**config.mk**
```make
export PLATFORM = ihp-sg13g2
export DESIGN_NAME = fifo_rd_packer_flat
export DESIGN_NICKNAME = d
export VERILOG_FILES = /design/src/rtl/fifo_rd_packer_if.sv /design/src/rtl/fifo_rd_packer.sv /design/src/flat_wrapper.sv
export SDC_FILE = /design/constraint.sdc
export NUM_CORES = 1
export LEC_CHECK = 0
export ABC_AREA = 1
export BUFFER_PORTS_ARGS = -buffer_cell sg13g2_buf_2
export CAP_MARGIN = 20
export CORE_ASPECT_RATIO = 0.8
export CORE_MARGIN = 20
export CORE_UTILIZATION = 49
export DETAILED_ROUTE_END_ITERATION = 12
export PLACE_DENSITY = 0.77
export RECOVER_POWER = 25
export SLEW_MARGIN = 20
export SYNTH_ARGS = -nofsm -noshare
export SYNTH_HDL_FRONTEND = slang
export SYNTH_SLANG_ARGS = --single-unit
```
**constraint.sdc**
```tcl
create_clock -name rclk -period 1.6 [get_ports rclk]
set_input_delay 0 -clock rclk [delete_from_list [all_inputs] [get_ports rclk]]
set_output_delay 0 -clock rclk [all_outputs]
set_load 0.005 [all_outputs]
```
**src/rtl/fifo_rd_packer_if.sv**
```systemverilog
// Bundle between the FIFO read side, the packer and the downstream word sink.
// Signals: rempty/rdata/rinc (FIFO read port), flush, m_valid/m_ready/m_data/
// m_keep/m_last (packed word stream), word_cnt (accepted-word counter).
interface fifo_rd_packer_if #(
   parameter int DSIZE = 8,
   parameter int PACK  = 4
);
   logic                    rempty;
   logic [DSIZE-1:0]        rdata;
   logic                    rinc;
   logic                    flush;
   logic                    m_valid;
   logic                    m_ready;
   logic [DSIZE*PACK-1:0]   m_data;
   logic [PACK-1:0]         m_keep;
   logic                    m_last;
   logic [15:0]             word_cnt;

   // packer side
   modport master (
      input  rempty, rdata, flush, m_ready,
      output rinc, m_valid, m_data, m_keep, m_last, word_cnt
   );

   // environment side: FIFO, flush source and word sink
   modport slave (
      output rempty, rdata, flush, m_ready,
      input  rinc, m_valid, m_data, m_keep, m_last, word_cnt
   );
endinterface

```
**src/rtl/fifo_rd_packer.sv**
```systemverilog
// Purpose: pops DSIZE-bit lanes from a show-ahead FIFO and packs PACK of them
//          little-endian into one output word; flush emits a partial word.
// Latency: m_valid rises the cycle after the pop that fills the last lane.
// Backpressure: an occupied, stalled output register blocks only the pop that
//          would complete the next word; full throughput when m_ready stays 1.
// Ports: rclk, rrst (async active-high), bus = fifo_rd_packer_if.master.
module fifo_rd_packer #(
   parameter int DSIZE = 8,
   parameter int PACK  = 4
) (
   input logic                 rclk,
   input logic                 rrst,
   fifo_rd_packer_if.master    bus
);
   localparam int             IW       = $clog2(PACK);
   localparam logic [IW-1:0]  LAST_IDX = IW'(PACK - 1);

   // accumulator
   logic [DSIZE-1:0]        lane [PACK];
   logic [IW-1:0]           idx;
   logic                    pend;

   // output register
   logic                    out_valid;
   logic [DSIZE*PACK-1:0]   out_data;
   logic [PACK-1:0]         out_keep;
   logic                    out_last;
   logic [15:0]             cnt;

   logic                    out_free;
   logic                    xfer;
   logic                    pop;
   logic                    fill;
   logic                    emit_flush;
   logic                    flush_take;
   logic [DSIZE*PACK-1:0]   acc_word;
   logic [DSIZE*PACK-1:0]   full_word;
   logic [PACK-1:0]         flush_keep;

   assign out_free   = !out_valid || bus.m_ready;
   assign xfer       = out_valid && bus.m_ready;
   // only the pop that completes a word needs room in the output register
   assign pop        = !rrst && !bus.rempty && !pend &&
                       ((idx != LAST_IDX) || out_free);
   assign fill       = pop && (idx == LAST_IDX);
   assign emit_flush = pend && out_free;
   // A flush coinciding with the word-completing pop has nothing left to
   // emit: that pop already ships every lane.
   assign flush_take = bus.flush && !pend && ((idx != '0) || pop) && !fill;

   // Lanes at or above idx are always zero, so the accumulator image is
   // directly the zero-padded partial word.
   always_comb begin
      acc_word   = '0;
      flush_keep = '0;
      for (int i = 0; i < PACK; i++) begin
         acc_word[i*DSIZE +: DSIZE] = lane[i];
         flush_keep[i]              = (i < int'(idx));
      end
      full_word = acc_word;
      full_word[(PACK-1)*DSIZE +: DSIZE] = bus.rdata;
   end

   always_ff @(posedge rclk or posedge rrst) begin
      if (rrst) begin
         idx       <= '0;
         pend      <= 1'b0;
         out_valid <= 1'b0;
         out_data  <= '0;
         out_keep  <= '0;
         out_last  <= 1'b0;
         cnt       <= '0;
         for (int i = 0; i < PACK; i++) lane[i] <= '0;
      end else begin
         if (xfer) cnt <= cnt + 16'd1;

         // fill and emit_flush are exclusive: pops are held off while pending
         if (fill) begin
            out_valid <= 1'b1;
            out_data  <= full_word;
            out_keep  <= '1;
            out_last  <= 1'b0;
         end else if (emit_flush) begin
            out_valid <= 1'b1;
            out_data  <= acc_word;
            out_keep  <= flush_keep;
            out_last  <= 1'b1;
         end else if (xfer) begin
            out_valid <= 1'b0;
         end

         if (fill || emit_flush) begin
            idx <= '0;
            for (int i = 0; i < PACK; i++) lane[i] <= '0;
         end else if (pop) begin
            lane[idx] <= bus.rdata;
            idx       <= idx + IW'(1);
         end

         if (emit_flush)      pend <= 1'b0;
         else if (flush_take) pend <= 1'b1;
      end
   end

   assign bus.rinc     = pop;
   assign bus.m_valid  = out_valid;
   assign bus.m_data   = out_data;
   assign bus.m_keep   = out_keep;
   assign bus.m_last   = out_last;
   assign bus.word_cnt = cnt;
endmodule

```
**src/flat_wrapper.sv**
```systemverilog
// flat-port wrapper written by rule: the top's interface ports become plain ports
module fifo_rd_packer_flat 
#(
   parameter int DSIZE = 8,
   parameter int PACK  = 4
)
  (rclk, rrst, bus_rempty, bus_rdata, bus_flush, bus_m_ready, bus_rinc, bus_m_valid, bus_m_data, bus_m_keep, bus_m_last, bus_word_cnt);
  fifo_rd_packer_if #(.DSIZE(DSIZE), .PACK(PACK)) bus_i ();
  input logic rclk;
  input logic rrst;
  input wire logic [$bits(bus_i.rempty)-1:0] bus_rempty;
  input wire logic [$bits(bus_i.rdata)-1:0] bus_rdata;
  input wire logic [$bits(bus_i.flush)-1:0] bus_flush;
  input wire logic [$bits(bus_i.m_ready)-1:0] bus_m_ready;
  output wire logic [$bits(bus_i.rinc)-1:0] bus_rinc;
  output wire logic [$bits(bus_i.m_valid)-1:0] bus_m_valid;
  output wire logic [$bits(bus_i.m_data)-1:0] bus_m_data;
  output wire logic [$bits(bus_i.m_keep)-1:0] bus_m_keep;
  output wire logic [$bits(bus_i.m_last)-1:0] bus_m_last;
  output wire logic [$bits(bus_i.word_cnt)-1:0] bus_word_cnt;
  assign bus_i.rempty = bus_rempty;
  assign bus_i.rdata = bus_rdata;
  assign bus_i.flush = bus_flush;
  assign bus_i.m_ready = bus_m_ready;
  assign bus_rinc = bus_i.rinc;
  assign bus_m_valid = bus_i.m_valid;
  assign bus_m_data = bus_i.m_data;
  assign bus_m_keep = bus_i.m_keep;
  assign bus_m_last = bus_i.m_last;
  assign bus_word_cnt = bus_i.word_cnt;
  fifo_rd_packer #(.DSIZE(DSIZE), .PACK(PACK)) u_core (.rclk(rclk), .rrst(rrst), .bus(bus_i));
endmodule
```
**ihp-sg13g2_excerpts/config.mk**
```make
# Excerpt of ihp-sg13g2/config.mk
# A value set with ?= is a default, which the design's own settings replace.
export DONT_USE_CELLS += \
sg13g2_lgcp_1 \
sg13g2_sighold \
sg13g2_slgcp_1 \
sg13g2_dfrbp_2
export IO_PLACER_V ?= Metal2
export IO_PLACER_H ?= Metal3
export CORE_MARGIN ?= 17.5
export PLACE_DENSITY ?= 0.65
export MIN_ROUTING_LAYER    ?= Metal2
export MAX_ROUTING_LAYER    ?= Metal5
```
**ihp-sg13g2_excerpts/tech.lef**
```lef
# Excerpt of ihp-sg13g2/lef/sg13g2_tech.lef
LAYER Metal1
  TYPE ROUTING ;
  DIRECTION HORIZONTAL ;
  PITCH 0.42 ;
  WIDTH 0.16 ;
END Metal1
LAYER Metal2
  TYPE ROUTING ;
  DIRECTION VERTICAL ;
  PITCH 0.48 ;
  WIDTH 0.20 ;
END Metal2
LAYER Metal3
  TYPE ROUTING ;
  DIRECTION HORIZONTAL ;
  PITCH 0.42 ;
  WIDTH 0.20 ;
END Metal3
LAYER Metal4
  TYPE ROUTING ;
  DIRECTION VERTICAL ;
  PITCH 0.48 ;
  WIDTH 0.20 ;
END Metal4
LAYER Metal5
  TYPE ROUTING ;
  DIRECTION HORIZONTAL ;
  PITCH 0.42 ;
  WIDTH 0.20 ;
END Metal5
# Excerpt of ihp-sg13g2/lef/sg13g2_stdcell.lef
SITE CoreSite
  CLASS CORE ;
  SIZE 0.48 BY 3.78 ;
END CoreSite
```
**ihp-sg13g2_excerpts/setRC.tcl**
```tcl
# Excerpt of ihp-sg13g2/setRC.tcl
# kohm/um and pF/um, for estimates until the routed wires are extracted.
set_layer_rc -layer Metal2 -resistance 2.53519E-03 -capacitance 1.69121E-04
set_layer_rc -layer Metal3 -resistance 1.54329E-03 -capacitance 1.82832E-04
set_layer_rc -layer Metal4 -resistance 6.31424E-04 -capacitance 1.66454E-04
set_layer_rc -layer Metal5 -resistance 6.84051E-04 -capacitance 8.57431E-05
set_wire_rc -signal -resistance 2.07259E-03 -capacitance 1.73072E-04
set_wire_rc -clock -resistance 2.48603E-03 -capacitance 1.44812E-04
```
**ihp-sg13g2_excerpts/cells.lib**
```liberty
/* Excerpt of the cell library that the flow read, with its values unchanged. It holds, for a
   selection of cell families, the type with the most total area after synthesis of run 1. It also
   covers part of the worst setup path after synthesis of run 1. Some of that path's arcs have their
   delay table, with only the index points near the path's slews and loads. Of an arc's conditions,
   only those that set its delay on the path are kept. Everything else is left out. */
/* ihp-sg13g2/lib/sg13g2_stdcell_typ_1p20V_25C.lib */
library (sg13g2_stdcell_typ_1p20V_25C) {
  delay_model : table_lookup;
  capacitive_load_unit (1,pf);
  leakage_power_unit : "1pW";
  time_unit : "1ns";
  voltage_unit : "1V";
  nom_temperature : 25;
  nom_voltage : 1.2;
  operating_conditions (sg13g2_stdcell_typ_1p20V_25C) {
    process : 1;
    temperature : 25;
    voltage : 1.2;
  }
  lu_table_template (TIMING_DELAY_7x7ds1) {
    variable_1 : input_net_transition;
    variable_2 : total_output_net_capacitance;
  }
  cell (sg13g2_dfrbpq_1) {
    area : 48.9888;
    cell_leakage_power : 510.516;
    pin (Q) {
      direction : "output";
      function : "IQ";
      timing () {
        related_pin : "CLK";
        timing_sense : non_unate;
        timing_type : rising_edge;
        cell_rise (TIMING_DELAY_7x7ds1) {
          index_1 ("0.0186, 0.0966");
          index_2 ("0.001, 0.0234");
          values ( \
            "0.156312, 0.221556", \
            "0.193883, 0.259702" \
          );
        }
      }
    }
    pin (CLK) {
      direction : "input";
      capacitance : 0.00276968;
      rise_capacitance : 0.00296935;
      fall_capacitance : 0.00253673;
    }
    pin (D) {
      direction : "input";
      capacitance : 0.00141962;
      rise_capacitance : 0.00140953;
      fall_capacitance : 0.00142972;
    }
    pin (RESET_B) {
      direction : "input";
      capacitance : 0.00508666;
      rise_capacitance : 0.00509659;
      fall_capacitance : 0.00507838;
    }
    ff (IQ,IQN) {
      clear : "RESET_B'";
      clocked_on : "CLK";
      next_state : "D";
    }
  }
  cell (sg13g2_inv_1) {
    area : 5.4432;
    cell_leakage_power : 63.0032;
    pin (Y) {
      direction : "output";
      function : "!(A)";
    }
    pin (A) {
      direction : "input";
      capacitance : 0.00286745;
      rise_capacitance : 0.0029192;
      fall_capacitance : 0.00281571;
    }
  }
  cell (sg13g2_nand2_1) {
    area : 7.2576;
    cell_leakage_power : 81.2456;
    pin (Y) {
      direction : "output";
      function : "!(A*B)";
    }
    pin (A) {
      direction : "input";
      capacitance : 0.00288593;
      rise_capacitance : 0.00292764;
      fall_capacitance : 0.00284422;
    }
    pin (B) {
      direction : "input";
      capacitance : 0.00297812;
      rise_capacitance : 0.00309603;
      fall_capacitance : 0.0028602;
    }
  }
  cell (sg13g2_nand4_1) {
    area : 10.8864;
    pin (Y) {
      direction : "output";
      function : "!(A*B*C*D)";
      timing () {
        related_pin : "A";
        timing_sense : negative_unate;
        timing_type : combinational;
        cell_fall (TIMING_DELAY_7x7ds1) {
          index_1 ("0.0186, 0.0966, 0.174, 0.3294");
          index_2 ("0.001, 0.0234");
          values ( \
            "0.0571422, 0.23621", \
            "0.0832838, 0.269501", \
            "0.101703, 0.302745", \
            "0.128065, 0.362824" \
          );
        }
      }
    }
    pin (A) {
      direction : "input";
      capacitance : 0.00287103;
      rise_capacitance : 0.00290247;
      fall_capacitance : 0.00283958;
    }
    pin (B) {
      direction : "input";
      capacitance : 0.00301034;
      rise_capacitance : 0.00310698;
      fall_capacitance : 0.00291369;
    }
    pin (C) {
      direction : "input";
      capacitance : 0.00302907;
      rise_capacitance : 0.00313842;
      fall_capacitance : 0.00291972;
    }
    pin (D) {
      direction : "input";
      capacitance : 0.00299934;
      rise_capacitance : 0.00312127;
      fall_capacitance : 0.00287742;
    }
  }
  cell (sg13g2_nor3_2) {
    area : 16.3296;
    pin (Y) {
      direction : "output";
      function : "!(A+B+C)";
      timing () {
        related_pin : "C";
        timing_sense : negative_unate;
        timing_type : combinational;
        cell_rise (TIMING_DELAY_7x7ds1) {
          index_1 ("0.0966, 0.174, 0.3294");
          index_2 ("0.001, 0.0468");
          values ( \
            "0.0695274, 0.282839", \
            "0.0837911, 0.313448", \
            "0.103388, 0.372808" \
          );
        }
      }
    }
    pin (A) {
      direction : "input";
      capacitance : 0.00575969;
      rise_capacitance : 0.00569391;
      fall_capacitance : 0.00582547;
    }
    pin (B) {
      direction : "input";
      capacitance : 0.0057518;
      rise_capacitance : 0.00575015;
      fall_capacitance : 0.00575344;
    }
    pin (C) {
      direction : "input";
      capacitance : 0.00557185;
      rise_capacitance : 0.00574315;
      fall_capacitance : 0.00540054;
    }
  }
  cell (sg13g2_o21ai_1) {
    area : 9.072;
    cell_leakage_power : 126.64;
    pin (Y) {
      direction : "output";
      function : "!((A1+A2)*B1)";
    }
    pin (A1) {
      direction : "input";
      capacitance : 0.00337155;
      rise_capacitance : 0.00346418;
      fall_capacitance : 0.00327892;
    }
    pin (A2) {
      direction : "input";
      capacitance : 0.0033406;
      rise_capacitance : 0.00352754;
      fall_capacitance : 0.00315366;
    }
    pin (B1) {
      direction : "input";
      capacitance : 0.00320963;
      rise_capacitance : 0.00329962;
      fall_capacitance : 0.00311964;
    }
  }
  cell (sg13g2_xnor2_1) {
    area : 14.5152;
    pin (Y) {
      direction : "output";
      function : "!(A^B)";
      timing () {
        related_pin : "B";
        timing_sense : positive_unate;
        timing_type : combinational;
        when : "A";
        cell_rise (TIMING_DELAY_7x7ds1) {
          index_1 ("0.0186, 0.0966, 0.174, 0.3294");
          index_2 ("0.001, 0.0234, 0.039");
          values ( \
            "0.0680719, 0.134896, 0.177704", \
            "0.100331, 0.168662, 0.211868", \
            "0.121679, 0.190904, 0.234317", \
            "0.151833, 0.223555, 0.266759" \
          );
        }
      }
    }
    pin (A) {
      direction : "input";
      capacitance : 0.00562179;
      rise_capacitance : 0.00565498;
      fall_capacitance : 0.0055886;
    }
    pin (B) {
      direction : "input";
      capacitance : 0.00508831;
      rise_capacitance : 0.00510961;
      fall_capacitance : 0.00506701;
    }
  }
}
```
## The excerpt's cells in the synthesized netlist of run 1

Instances and area:

| library cell | count | area (µm²) |
|---|---|---|
| dfrbpq_1 | 89 | 4,360.0 |
| o21ai_1 | 60 | 544.3 |
| nand2_1 | 66 | 479.0 |
| inv_1 | 50 | 272.2 |
| xnor2_1 | 9 | 130.6 |
| nor3_2 | 4 | 65.3 |
| nand4_1 | 2 | 21.8 |
| types not in the excerpt (15) | 69 | 649.3 |
| all cells | 349 | 6,522.5 |

## Slew, load and delay along the worst setup path after synthesis of run 1

No wires, ideal clock.

| launch | value |
|---|---|
| path type | flip-flop to flip-flop |
| launch clock arrival | 0.0000 ns |

Arcs:

| library cell | arc | edge in and out | input transition (ns) | fanout | load capacitance (pF) | cell delay (ns) | output arrival (ns) |
|---|---|---|---|---|---|---|---|
| dfrbpq_1 | CLK->Q | rise->rise | 0.0000 | 4 | 0.0194 | 0.2009 | 0.2009 |
| nand2_2 | A->Y | rise->fall | 0.0879 | 2 | 0.0087 | 0.0663 | 0.2672 |
| nor2_2 | A->Y | fall->rise | 0.0501 | 3 | 0.0088 | 0.0730 | 0.3402 |
| nand4_1 | A->Y | rise->fall | 0.0572 | 3 | 0.0111 | 0.1522 | 0.4924 |
| nor3_2 | C->Y | fall->rise | 0.1592 | 4 | 0.0140 | 0.1455 | 0.6379 |
| nand4_1 | A->Y | rise->fall | 0.1404 | 3 | 0.0159 | 0.2234 | 0.8612 |
| nor3_2 | C->Y | fall->rise | 0.2162 | 2 | 0.0081 | 0.1262 | 0.9874 |
| xnor2_1 | B->Y | rise->rise | 0.1143 | 1 | 0.0014 | 0.1065 | 1.0939 |

| at the end point | value |
|---|---|
| data arrival time | 1.0939 ns |
| required time | 1.4717 ns |
| setup slack | 0.3778 ns |

==> impl_metrics.env, run 1 <==
export IMPL_reg2reg_from="u_core.bus.word_cnt[0]"
export IMPL_place_inst=440
export IMPL_worst_path_buf_inv=1
export IMPL_cts_made_buffers=17
export IMPL_syn_to_final_growth_pct=20.7
export IMPL_violations="fanout limit"
export IMPL_status="finished with violations"
export IMPL_maxUsedRoutingLayer="Metal4"
export IMPL_first_global_vias=2807
export IMPL_dp_slack_ps=153
export IMPL_rsz0062_at_grt="false"
export IMPL_max_freq_mhz=699
export IMPL_reg2reg_setup_slack_ps=170
export IMPL_holdWs_ps=229
export IMPL_crit_end="u_core.bus.word_cnt[15]"
export IMPL_cts_tree="done"
export IMPL_vias_per_cell=5.50
export IMPL_startpoint="u_core.bus.word_cnt[0]"
export IMPL_netlist_area_mm2=0.00652
export IMPL_arrival_ps=1630
export IMPL_post_drt_wl_per_cell_um=24.4
export IMPL_hold_violations=0
export IMPL_setup_viol=0
export IMPL_dr_pass1_iters=4
export IMPL_num_rows=26
export IMPL_p_leak_uw=0.338
export IMPL_period_share_pct=89.4
export IMPL_portBuffers=67
export IMPL_seq_area_frac_synth_pct=66.8
export IMPL_ys_warn_count=1
export IMPL_initial_utilization_pct=51.6
export IMPL_slew_violations=0
export IMPL_die_h_um=143
export IMPL_grtUsageTotal_pct=6.78
export IMPL_die_width_um=169
export IMPL_wl_metal4_um=139
export IMPL_dr_wl_metal3_um=5500
export IMPL_critPathTopFamily="simple AND/OR/NAND/NOR gates"
export IMPL_synth_fp_nets=362
export IMPL_min_delay_start="bus_flush"
export IMPL_final_nets=486
export IMPL_route_antenna_remaining_nets=0
export IMPL_cp_depth=8
export IMPL_gp_congestion=0.519
export IMPL_synth_avg_cell_area_um2=18.7
export IMPL_fin_ws_ps=170
export IMPL_coreArea_mm2=0.0126
export IMPL_min_period_ps=1430
export IMPL_setup_worst_path_end_class="flip-flop"
export IMPL_tap_cells=0
export IMPL_fin_skew_ps=3.63
export IMPL_criticalPathCategory="reg2reg"
export IMPL_antenna_found_initial=0
export IMPL_boundaryPins=68
export IMPL_finalCoreUtilization_pct=62.3
export IMPL_drt_iter0_drc=142
export IMPL_cts_buffer_depth=2
export IMPL_cp_start_kind="flip-flop"
export IMPL_synth_cell_types=22
export IMPL_root_buffer="buf_4"
export IMPL_route_detailed_drc=0
export IMPL_tns_ps=0
export IMPL_path_clk_slew_ps=30
export IMPL_drv_fanout=1
export IMPL_dp_hpwl_um=8800
export IMPL_syn_instance_count=349
export IMPL_path_cells="nand2_2 > nor2_2 > nand4_1 > nor3_2 > nand4_1 > buf_2 > nor3_2 > xnor2_1"
export IMPL_cp_slowest_cell="dfrbpq_1"
export IMPL_final_common_cell="dfrbpq_1"
export IMPL_grt_max_degree=17
export IMPL_cts_sinks=89
export IMPL_drv_cap=0
export IMPL_n_antenna_cell=0
export IMPL_insertion_delay_ps=330
export IMPL_vdd_drop_max_uv=23700
export IMPL_worstMarginPinSlew_ps=288
export IMPL_wl_um=11600
export IMPL_final_cell_mix="dfrbpq_1 (89), nand2_1 (67), buf_1 (67)"
export IMPL_die_area_mm2=0.0242
export IMPL_rr_endpoint="u_core.bus.word_cnt[15]"
export IMPL_globalRoute_totalOverflow=0
export IMPL_crit_required_ps=1800
export IMPL_max_stage_delay_ps=230
export IMPL_hold_path_class="in2reg"
export IMPL_synth_seq_cells=89
export IMPL_fin_cells=478
export IMPL_drive_above_1_share_pct=12.8
export IMPL_grt_first_pass_wirelength_um=18100
export IMPL_reg2regPathDepth=8
export IMPL_p_per_area_mw_per_mm2=817
export IMPL_slew_headroom_pct=88.5
export IMPL_n_fill_cell=668
export IMPL_cts_resized=0
export IMPL_metal2_length_um=6010
export IMPL_path_max_fanout=4
export IMPL_htree_levels=4
export IMPL_vias=2629
[kinds of logic after synthesis]
| group | share of synthesized area [%] |
|---|---|
| buffers and inverters | 5.40 |
| and+or+nand+nor | 14.0 |
| DFF | 66.8 |
| AOI/OAI and AO/OA | 10.8 |
| xor gates and xnor gates | 2.89 |
[cell usage after synthesis]
cell      instances  area share (%)
xnor2_1           9             2.0
nand2_1          66             7.3
xor2_1            4            0.89
buf_1             2            0.22
nor2b_1          13             1.8
nor2_1           17             1.9
nand2b_1          1            0.14
nand3_1           3            0.42
nor3_2            4             1.0
nand2_2           3            0.50
dfrbpq_1         89              67
a21o_1            2            0.39
inv_1            50             4.2
o21ai_1          60             8.3
inv_4             1            0.17
a21oi_2           1            0.22
nor3_1            2            0.28
nor2_2            2            0.33
buf_2             6            0.83
a22oi_1           7             1.2
a21oi_1           5            0.70
nand4_1           2            0.33
[sequential cells by signal (all words and copies together), names as in the netlist]
signal / flops
u_core.bus.m_keep: 4
u_core.acc_word: 32
u_core.pend: 1
u_core.bus.m_data: 32
u_core.bus.m_last: 1
u_core.bus.m_valid: 1
u_core.bus.word_cnt: 16
u_core.idx: 2
[how the worst min path moves through the flow]
stage                  endpoint  cells after the start
floorplan           u_core.pend                      2
global placement    u_core.pend                      3
detailed placement  u_core.pend                      3
CTS                 u_core.pend                      4
global route        u_core.pend                      4
finish              u_core.pend                      4
[layer usage]
| metal | global-route usage [%] | vias to the layer above |
|---|---|---|
| Metal1 | - | 1428 |
| Metal2 | 16.3 | 1168 |
| Metal5 | 0 | - |
| Metal3 | 11.5 | 33 |
| Metal4 | 0 | 0 |
[layout make-up]
type	count	area (um2)	share of cell area [%]
clock buffers	17	392	4.98
clock inverters	7	38.1	0.484
inverters	51	283	3.60
multi-input cells	201	1810	23.0
flip-flops and latches	89	4360	55.4
repair buffers	113	991	12.6
[tightest hold or removal path, delay by kind of cell]
kind	cells	cell delay (ps)
AO/OA/AOI/OAI	1	40
AND/OR/NAND/NOR	1	40
buffers and inverters	2	440
[what timing repair did]
item                                   in CTS  in global routing
setup endpoints to repair                   0                  2
endpoints found under the hold margin      41                  0
hold buffers                               12                  0
setup buffers                               0                  2
[power by group]
group          internal (uW)  total, uW  switching [uW]
clock                    767       1310             541
combinational            436       1220             781
sequential              3740       3910             172
total                   4940       6430            1490
[stage by stage]
step,total power (uW),area [um2]
2_1_floorplan,4640,6520
3_3_place_gp,5150,7300
3_5_place_dp,5200,7300
4_1_cts,6530,7920
5_1_grt,6740,7870
6_report,6430,7870
(Power assumes the default switching activity.)
==> inputs of run 2 (changes only) <==
- RECOVER_POWER: 25 -> default
==> run 2 against run 1 <==
The flow still finishes with violations (fanout limit). Global-route usage stayed put. First-iteration DRC count down 15%. Hold slack is essentially flat. Non-clock buffer count stayed put. Flip-flop and latch count is the same. Final cell count unchanged. Worst setup slack lost 0.67 ps. Count of clock-buffer cells in the layout unchanged. Core utilization grew 0.55 points. Critical path type unchanged. Largest power group unchanged.
==> impl_metrics.env, run 2 (synthesis results as in run 1) <==
export IMPL_drt_iter0_drc=121
export IMPL_htree_levels=4
export IMPL_boundaryPins=68
export IMPL_tap_cells=0
export IMPL_path_max_fanout=4
export IMPL_coreArea_mm2=0.0126
export IMPL_cts_made_buffers=17
export IMPL_drive_above_1_share_pct=20.5
export IMPL_grtUsageTotal_pct=6.78
export IMPL_die_width_um=169
export IMPL_p_leak_uw=0.341
export IMPL_grt_first_pass_wirelength_um=18100
export IMPL_cts_resized=0
export IMPL_drv_cap=0
export IMPL_reg2reg_setup_slack_ps=170
export IMPL_tns_ps=0
export IMPL_status="finished with violations"
export IMPL_vias_per_cell=5.51
export IMPL_violations="fanout limit"
export IMPL_antenna_found_initial=0
export IMPL_holdWs_ps=229
export IMPL_max_freq_mhz=699
export IMPL_arrival_ps=1630
export IMPL_rr_endpoint="u_core.bus.word_cnt[15]"
export IMPL_hold_path_class="in2reg"
export IMPL_reg2regPathDepth=8
export IMPL_setup_viol=0
export IMPL_n_fill_cell=644
export IMPL_final_nets=486
export IMPL_num_rows=26
export IMPL_reg2reg_from="u_core.bus.word_cnt[0]"
export IMPL_rsz0062_at_grt="false"
export IMPL_period_share_pct=89.4
export IMPL_startpoint="u_core.bus.word_cnt[0]"
export IMPL_path_clk_slew_ps=30
export IMPL_crit_end="u_core.bus.word_cnt[15]"
export IMPL_cts_sinks=89
export IMPL_slew_violations=0
export IMPL_vdd_drop_max_uv=11300
export IMPL_insertion_delay_ps=330
export IMPL_min_period_ps=1430
export IMPL_multiInputGateArea_mm2=0.00181
export IMPL_fin_skew_ps=3.86
export IMPL_globalRoute_totalOverflow=0
export IMPL_post_drt_wl_per_cell_um=24.4
export IMPL_criticalPathCategory="reg2reg"
export IMPL_vias=2632
export IMPL_cp_start_kind="flip-flop"
export IMPL_route_detailed_drc=0
export IMPL_syn_to_final_growth_pct=21.7
export IMPL_cts_tree="done"
export IMPL_fin_ws_ps=169
export IMPL_gp_congestion=0.519
export IMPL_p_per_area_mw_per_mm2=816
export IMPL_slew_headroom_pct=88.5
export IMPL_wl_um=11700
export IMPL_final_seq_area_mm2=0.00436
export IMPL_dp_hpwl_um=8800
export IMPL_setup_worst_path_end_class="flip-flop"
export IMPL_root_buffer="buf_4"
export IMPL_worstMarginPinSlew_ps=288
export IMPL_final_common_cell="dfrbpq_1"
export IMPL_drv_fanout=1
export IMPL_crit_required_ps=1800
export IMPL_hold_violations=0
export IMPL_portBuffers=67
export IMPL_n_antenna_cell=0
export IMPL_route_antenna_remaining_nets=0
export IMPL_final_cell_mix="dfrbpq_1 (89), buf_2 (69), nand2_1 (66)"
export IMPL_initial_utilization_pct=51.6
export IMPL_grt_max_degree=17
export IMPL_first_global_vias=2807
export IMPL_dp_slack_ps=153
export IMPL_cts_buffer_depth=2
export IMPL_die_h_um=143
export IMPL_dr_pass1_iters=4
export IMPL_die_area_mm2=0.0242
[run 2: cell types whose count changed in the layout (fill, tap and decap cells not counted)]
| cell | delta |
|---|---|
| inv_1 | -1 |
| buf_2 | +35 |
| nand2_1 | -1 |
| buf_1 | -35 |
| nand2_2 | +1 |
| inv_2 | +1 |
[run 2: final cells by class]
| type | count | area share, % |
|---|---|---|
| clock buffer | 17 | 4.94 |
| clock inverter | 7 | 0.480 |
| inverter | 51 | 3.59 |
| multi-input combinational | 201 | 22.8 |
| sequential | 89 | 54.9 |
| timing repair buffer | 113 | 13.3 |
[run 2: metal layers]
metal / routed length [um] / up-vias / GRT usage (%) / share of wire, %
Metal5: 0 / - / 0 / 0
Metal4: 169 / 0 / 0 / 1.4
Metal3: 5520 / 40 / 11.5 / 47
Metal2: 5980 / 1163 / 16.3 / 51
Metal1: - / 1429 / - / -
[run 2: report_power, final]
part / internal [uW] / switching (uW)
combinational: 477 / 780
sequential: 3740 / 176
clock: 767 / 540
total: 4980 / 1500
[run 2: how the worst min path moves through the flow]
stage                          from          end  slack, ps  depth (start not counted)
after floorplan           bus_flush  u_core.pend        100                          2
after global placement    bus_flush  u_core.pend        180                          3
final                     bus_flush  u_core.pend        230                          4
after detailed placement  bus_flush  u_core.pend        190                          3
after global routing      bus_flush  u_core.pend        210                          4
after CTS                 bus_flush  u_core.pend        210                          4
[run 2: per-stage QoR]
step                      power [uW]  cell area (um2)  util [%]  cells
after floorplan                 4640             6520         -    349
after global placement          5150             7300      57.7    440
after detailed placement        5200             7300      57.7    440
after CTS                       6530             7920      62.7    476
final                           6480             7940      62.8    478
after global routing            6790             7940      62.8    478
[run 2: what timing repair did]
item / 4_1_cts / 5_1_grt
setup buffers: 0 / 2
setup endpoints to repair: 0 / 2
endpoints found under the hold margin: 41 / 0
hold buffers: 12 / 0
[run 2: worst max-delay path, stage by stage (launching register included)]
cell and delay [ps]:
dfrbpq_1 230, nand2_2 70, nor2_2 90, nand4_1 200
nor3_2 190, nand4_1 180, buf_2 130, nor3_2 110
xnor2_1 110
